## src/rtl/gselect_predictor_param.sv

```systemverilog
// Gselect branch predictor: {low PC bits, speculative GHR} indexes a table of
// saturating counters; fetch predicts, the resolution unit trains and repairs history.
module gselect_predictor_param #(
  parameter int PC_W     = 8,
  parameter int PC_BITS  = 2,
  parameter int GHR_BITS = 2,
  parameter int CTR_W    = 2,
  parameter int CTR_INIT = 1,
  parameter int CNT_W    = 16,
  localparam int IDX_W   = PC_BITS + GHR_BITS
) (
  input  logic                clk,
  input  logic                reset,
  output logic                ready,
  input  logic                pred_valid,
  input  logic [PC_W-1:0]     pred_pc,
  output logic                pred_resp_valid,
  output logic                pred_taken,
  output logic [IDX_W-1:0]    pred_index,
  output logic [GHR_BITS-1:0] pred_ghr,
  input  logic                upd_valid,
  input  logic [IDX_W-1:0]    upd_index,
  input  logic [GHR_BITS-1:0] upd_ghr,
  input  logic                upd_taken,
  input  logic                upd_mispredict,
  output logic [GHR_BITS-1:0] ghr,
  output logic [CNT_W-1:0]    upd_count,
  output logic [CNT_W-1:0]    mispredict_count
);

  localparam int DEPTH = 1 << IDX_W;
  localparam logic [IDX_W-1:0] LAST_IDX   = IDX_W'(DEPTH - 1);
  localparam logic [CTR_W-1:0] CTR_MAX    = '1;
  localparam logic [CTR_W-1:0] CTR_INIT_V = CTR_W'(CTR_INIT);
  localparam logic [CNT_W-1:0] CNT_MAX    = '1;

  localparam logic STATE_INIT = 1'b0;
  localparam logic STATE_RUN  = 1'b1;

  logic                state;
  logic [IDX_W-1:0]    init_ptr;
  logic [CTR_W-1:0]    ctr_table [DEPTH];

  logic                pred_fire;
  logic                upd_fire;
  logic [IDX_W-1:0]    pred_idx;
  logic [CTR_W-1:0]    pred_ctr;
  logic                pred_dir;
  logic [CTR_W-1:0]    upd_old;
  logic [CTR_W-1:0]    upd_new;
  logic [GHR_BITS:0]   spec_ext;
  logic [GHR_BITS:0]   repair_ext;

  // Only the low PC bits take part in indexing; the rest are deliberately dropped.
  logic unused_pc_bits;
  assign unused_pc_bits = ^pred_pc;

  assign ready     = (state == STATE_RUN);
  assign pred_fire = pred_valid && ready;
  assign upd_fire  = upd_valid && ready;

  assign pred_idx = {pred_pc[PC_BITS-1:0], ghr};
  assign pred_ctr = ctr_table[pred_idx];
  assign pred_dir = pred_ctr[CTR_W-1];
  assign upd_old  = ctr_table[upd_index];

  // Shifting through a one-bit-wider vector keeps GHR_BITS=1 legal without special cases.
  assign spec_ext   = {ghr, pred_dir};
  assign repair_ext = {upd_ghr, upd_taken};

  always_comb begin
    upd_new = upd_old;
    if (upd_taken && (upd_old != CTR_MAX)) begin
      upd_new = upd_old + 1'b1;
    end else if (!upd_taken && (upd_old != '0)) begin
      upd_new = upd_old - 1'b1;
    end
  end

  // Table has no reset; the INIT walk fills it, and the predict read sees pre-write data.
  always_ff @(posedge clk) begin
    if (state == STATE_INIT) begin
      ctr_table[init_ptr] <= CTR_INIT_V;
    end else if (upd_fire) begin
      ctr_table[upd_index] <= upd_new;
    end
  end

  always_ff @(posedge clk or posedge reset) begin
    if (reset) begin
      state            <= STATE_INIT;
      init_ptr         <= '0;
      ghr              <= '0;
      pred_resp_valid  <= 1'b0;
      pred_taken       <= 1'b0;
      pred_index       <= '0;
      pred_ghr         <= '0;
      upd_count        <= '0;
      mispredict_count <= '0;
    end else begin
      pred_resp_valid <= pred_fire;

      if (state == STATE_INIT) begin
        init_ptr <= init_ptr + 1'b1;
        if (init_ptr == LAST_IDX) begin
          state <= STATE_RUN;
        end
      end

      if (pred_fire) begin
        pred_taken <= pred_dir;
        pred_index <= pred_idx;
        pred_ghr   <= ghr;
      end

      // A resolved mispredict overrides any speculative shift from this cycle.
      if (upd_fire && upd_mispredict) begin
        ghr <= repair_ext[GHR_BITS-1:0];
      end else if (pred_fire) begin
        ghr <= spec_ext[GHR_BITS-1:0];
      end

      if (upd_fire) begin
        if (upd_count != CNT_MAX) begin
          upd_count <= upd_count + 1'b1;
        end
        if (upd_mispredict && (mispredict_count != CNT_MAX)) begin
          mispredict_count <= mispredict_count + 1'b1;
        end
      end
    end
  end

endmodule

```

## config.mk

```make
export PLATFORM = asap7
export DESIGN_NAME = gselect_predictor_param
export DESIGN_NICKNAME = d
export VERILOG_FILES = /design/src/rtl/gselect_predictor_param.sv
export SDC_FILE = /design/constraint.sdc
export NUM_CORES = 1
export LEC_CHECK = 0
export BUFFER_PORTS_ARGS = -buffer_cell BUFx4_ASAP7_75t_R
export CAP_MARGIN = 20
export CORE_MARGIN = 1.2
export CORE_UTILIZATION = 30
export CORNER = TC
export CTS_CLUSTER_SIZE = 28
export DETAILED_ROUTE_END_ITERATION = 6
export SYNTH_ARGS = -nofsm -noshare
export SYNTH_HDL_FRONTEND = slang
export SYNTH_SLANG_ARGS = --single-unit
```

## constraint.sdc

```tcl
# times in ps, capacitances in fF
create_clock -name clk -period 355 [get_ports clk]
set_input_delay 0 -clock clk [delete_from_list [all_inputs] [get_ports clk]]
set_output_delay 0 -clock clk [all_outputs]
set_load 2 [all_outputs]
```

# Yosys cells after proc, flatten, opt, wreduce, memory -nomap -nowiden
# Memories as Yosys holds them, arrays and structs flattened.
# Cells that the tools add are included.
# W data, S select, Z words.
# totals
regBits	47
ram_bits	32
input_bits	20
output_inout_bits	43
elab_cells	44
mem_count	1
# op_classes
add_sub_neg	5
n_eq_ne	4
mux	13
n_reduce_logical	12
# memory_table
name	words	word_bits	read_ports	rd_clocked_by_memory_dff	write_ports	line_no	source
ctr_table	16	2	2	0	1	42	logic [CTR_W-1:0] ctr_table [DEPTH];
# op_table
op	n
$add A16 B1 Y16 const B	2
$ne A16 B16 Y1 const B	2
$mux W2	5
$mux W1	7
$logic_and A1 B1 Y1	6
$add A4 B1 Y4 const B	1
$eq A4 B4 Y1 const B	1
$mux W4	1
$reduce_and A2 Y1	2
$reduce_bool A2 Y1	2
$add A2 B1 Y2 const B	1
$ne A2 B2 Y1 const B	1
$reduce_or A2 Y1	1
$sub A2 B1 Y2 const B	1
$logic_not A1 Y1	1

# Longest topological paths before layout
# depth
depth_word	6
mapped_depth	9
depth_no_buf	7

# Worst setup path before layout
# No wires, ideal clock.
# synth_path
path_kind	reg-to-reg
from	register upd_count[1]
to	register upd_count[14]
setup_time_ps	26.5
t_arrival_ps	319.9
required_ps	328.5
path_slack_ps	8.6
stages_incl_launch_ff	8
path_buffers	0
synth_period_minus_slack_ps	346.4
cell_sequence	DFFASRHQNx1 > OR3x1 > OR4x1 > OR3x1 > OR5x1 > OR4x1 > OR2x2 > XNOR2x1
# synth_between
elab_chain_len	2
word_cells_on_any_way	3
cone_classes	1 x add/sub; 1 x eq/ne; 1 x reduce/logical
# synth_rtl
item	line_no	source
from (decl)	27	output logic [CNT_W-1:0] upd_count,
from (signal assigned)	125	upd_count <= upd_count + 1'b1;
branches (longest 2 deep; another with $add A16 B1 Y16)	--	
# Several ways; the timed one is not identified.
# A chain may end at the register's enable or synchronous reset.

# Worst setup path in the final report
# layout_path
from	register upd_count[2]
to	register upd_count[14]
# The elaborated chain is that of the path after synthesis.

==> results.py <==
metrics = {
    "outcome": {
        "outcome": "finished clean",
    },
    "synthesis": {
        "synth_top_cell_area_share": 0.282,
        "ys_top_cells_by_count": "INVx1, NAND2x1, DFFASRHQNx1, DFFHQNx1, OA21x2",
        "ys_async_sr_fraction": 0.584,
        "ys_seq_elements": 77,
        "ys.flop_type": "DFFASRHQNx1",
        "synth_area_leader_cell": "DFFASRHQNx1",
        "ys_seq_area_frac": 0.437,
        "synthTopCellsByArea": "DFFASRHQNx1, DFFHQNx1, NAND2x1, XNOR2x2, INVx1",
        "post-synth-top-count-cell": "INVx1",
        "yosysWarnings": 1,
        "synth_area_per_cell_um2": 0.134,
        "synthCells": 451,
        "ys_types": 30,
        "syn_area_um2": 60.4,
    },
    "cts": {
        "cts.path.max_buffers": 2,
        "cts_tree": "done",
        "cts_buffers": 9,
        "cts_resized": 0,
        "clk_pin_slew_ps": 24,
        "postCtsSetupRepairBufs": 0,
        "clock-sinks": 77,
        "h-tree-depth": 3,
        "cts_root_buf": "BUFx4",
        "clkLatencyLatePin_ps": 64,
    },
    "power_and_ir_drop": {
        "p_int_uw": 519,
        "power.static_leakage_nw": 60.2,
        "peakVddDrop_v": 0.00225,
        "pwr-share-comb": 0.353,
        "p_per_area_nw_per_um2": 10200,
        "p_clk_frac": 0.226,
        "swShare": 0.313,
        "p_sw_uw": 237,
        "pwr-share-seq": 0.420,
        "p_total_uw": 756,
    },
    "critical_path": {
        "crit_arrival_ps": 391,
        "r2r_start": "upd_count[2]$_DFFE_PP0P_",
        "slowest_delay_ps": 65,
        "worst_ep_required_time_ps": 400,
        "slowest_stage": "DFFASRHQNx1",
        "start_kind": "register",
        "reg2reg_to": "upd_count[14]$_DFFE_PP0P_",
        "cp-end-kind": "register",
        "worst-path-buf-inv": 0,
        "rrSetupSlack_ps": 9,
        "worst-path-max-fanout": 3,
        "crit_type": "reg2reg",
        "cp_cell_sequence": "OR3x1, OR4x1, OR3x1, OR5x1, OR4x1, OR2x2, XNOR2x1",
        "reg2reg_depth": 7,
        "critPathTopFamily": "simple AND/OR/NAND/NOR gates",
    },
    "placed_design": {
        "dpl.hpwl_um": 913,
        "portBuffers": 55,
        "dp.cells": 655,
        "gp_congestion": 0.544,
    },
    "floorplan": {
        "die_h_um": 16.6,
        "ios": 63,
        "rows": 52,
        "die_area_um2": 275,
        "die_x_um": 16.6,
        "core_um2": 199,
        "start_util": 0.304,
    },
    "timing": {
        "max_freq_mhz": 2890,
        "finalSetupViolations": 0,
        "finalSetupTns_ps": 0,
        "slew_viol_final": 0,
        "whs_ps": 2.58,
        "rsz0062_at_grt": "false",
        "min_period_ps": 346,
        "finalHoldViolCount": 0,
        "slew_headroom": 0.384,
        "min_period_over_period": 0.974,
        "tightest_slew_ps": 197,
        "final.setup_skew_ps": 4.61,
    },
    "run": {
        "drv_cap": 0,
    },
    "grt": {
        "grt_max_degree": 46,
        "gr-usage-all-layers": 0.0542,
        "grt_pass1_wl_mm": 1.98,
        "grt_pass1_vias": 4070,
        "grt_overflow": 0,
    },
    "final_layout": {
        "nNetsFinal": 600,
        "ff_latch_area_um2": 26.4,
        "multi_input_area_um2": 29.4,
        "utilization": 0.374,
        "area_delta_synth_final_pct": 23.0,
        "fin_cells": 689,
        "diodes": 0,
        "n_fill_cell": 960,
        "drive_above_1_share": 0.352,
    },
    "drt": {
        "m4_length_um": 66,
        "ant_nets": 0,
        "wl_m2_um": 518,
        "drc_errors": 0,
        "initialDrtViolationCount": 75,
        "totalWireLength_mm": 1.22,
        "via_count": 4342,
        "route.m3.wl_um": 598,
        "via_per_inst": 6.30,
        "wire_per_inst_um": 1.76,
        "first_pass_iters": 4,
    },
    "hold_path": {
        "hold_path.class": "in2async",
    },
}
state kept, by name (all words and copies together) (netlist names):
register,flops
ctr_table,32
ready,1
pred_resp_valid,1
init_ptr,4
pred_index,4
ghr,2
pred_taken,1
mispredict_count,16
upd_count,16
area by class of cell:
cell class | count | share of cell area
tap | 104 | 0.0408
multi-input combinational | 284 | 0.396
timing repair buffer | 93 | 0.117
clock buffer | 16 | 0.0237
inverter | 70 | 0.0414
tie | 45 | 0.0265
sequential | 77 | 0.355
metrics by stage:
step                setup slack, ps  instance area, µm²
global route                  0.729                74.3
finish                         9.38                74.3
floorplan                      8.59                62.4
global placement               12.0                71.3
CTS                            8.66                74.3
detailed placement             8.62                71.3
metal layers:
layer,track usage,part of all wire
M7,0,0
M6,0,0
M2,0.126,0.43
M5,0.0176,0.027
M4,0.0119,0.054
M3,0.108,0.49
placed cells by master (no fill, tap or decap), types with 22 or more instances in the layout:
cell,instances
NAND2x1,52
AND3x1,25
AO22x1,22
TIEHIx1,45
AO21x1,25
INVx1,69
OA21x2,28
DFFASRHQNx1,45
DFFHQNx1,32
BUFx4,64
kinds of logic after synthesis:
group | Yosys count | synth area share
and+or+nand+nor | 153 | 0.229
AOI/OAI and AO/OA | 107 | 0.195
buffers and inverters | 89 | 0.0755
DFF | 77 | 0.437
xor gates and xnor gates | 22 | 0.0586
adders and majority gates | 2 | 0.00434
other | 1 | 0.000724
how the worst max path moves through the flow:
| stage | from | end | slack (ps) | cells past startpoint |
|---|---|---|---|---|
| floorplan | upd_count[1]$_DFFE_PP0P_ | upd_count[14]$_DFFE_PP0P_ | 9 | 7 |
| global placement | upd_count[2]$_DFFE_PP0P_ | upd_count[14]$_DFFE_PP0P_ | 12 | 7 |
| detailed placement | upd_count[2]$_DFFE_PP0P_ | upd_count[14]$_DFFE_PP0P_ | 9 | 7 |
| CTS | upd_count[2]$_DFFE_PP0P_ | upd_count[14]$_DFFE_PP0P_ | 9 | 7 |
| global route | upd_count[9]$_DFFE_PP0P_ | upd_count[5]$_DFFE_PP0P_ | 0.7 | 7 |
| finish | upd_count[2]$_DFFE_PP0P_ | upd_count[14]$_DFFE_PP0P_ | 9 | 7 |
worst reg2reg max path: stages (launching register included):
cell	delay (ps)
DFFASRHQNx1	65
OR3x1	38
OR4x1	46
OR3x1	37
OR5x1	53
OR4x1	47
OR2x2	30
XNOR2x1	12
power by group through the flow:
stage	Clock, mW	Sequential, mW	Combinational [mW]
2_1_floorplan	0	0.332	0.169
3_3_place_gp	0	0.326	0.261
3_5_place_dp	0	0.326	0.263
4_1_cts	0.174	0.318	0.269
5_1_grt	0.182	0.321	0.280
6_report	0.171	0.318	0.267
what timing repair did:
action,in CTS,in global routing
hold buffers,18,0
hold endpoints to repair,53,0
endpoints found under the setup margin,0,1
(Power assumes the default switching activity.)
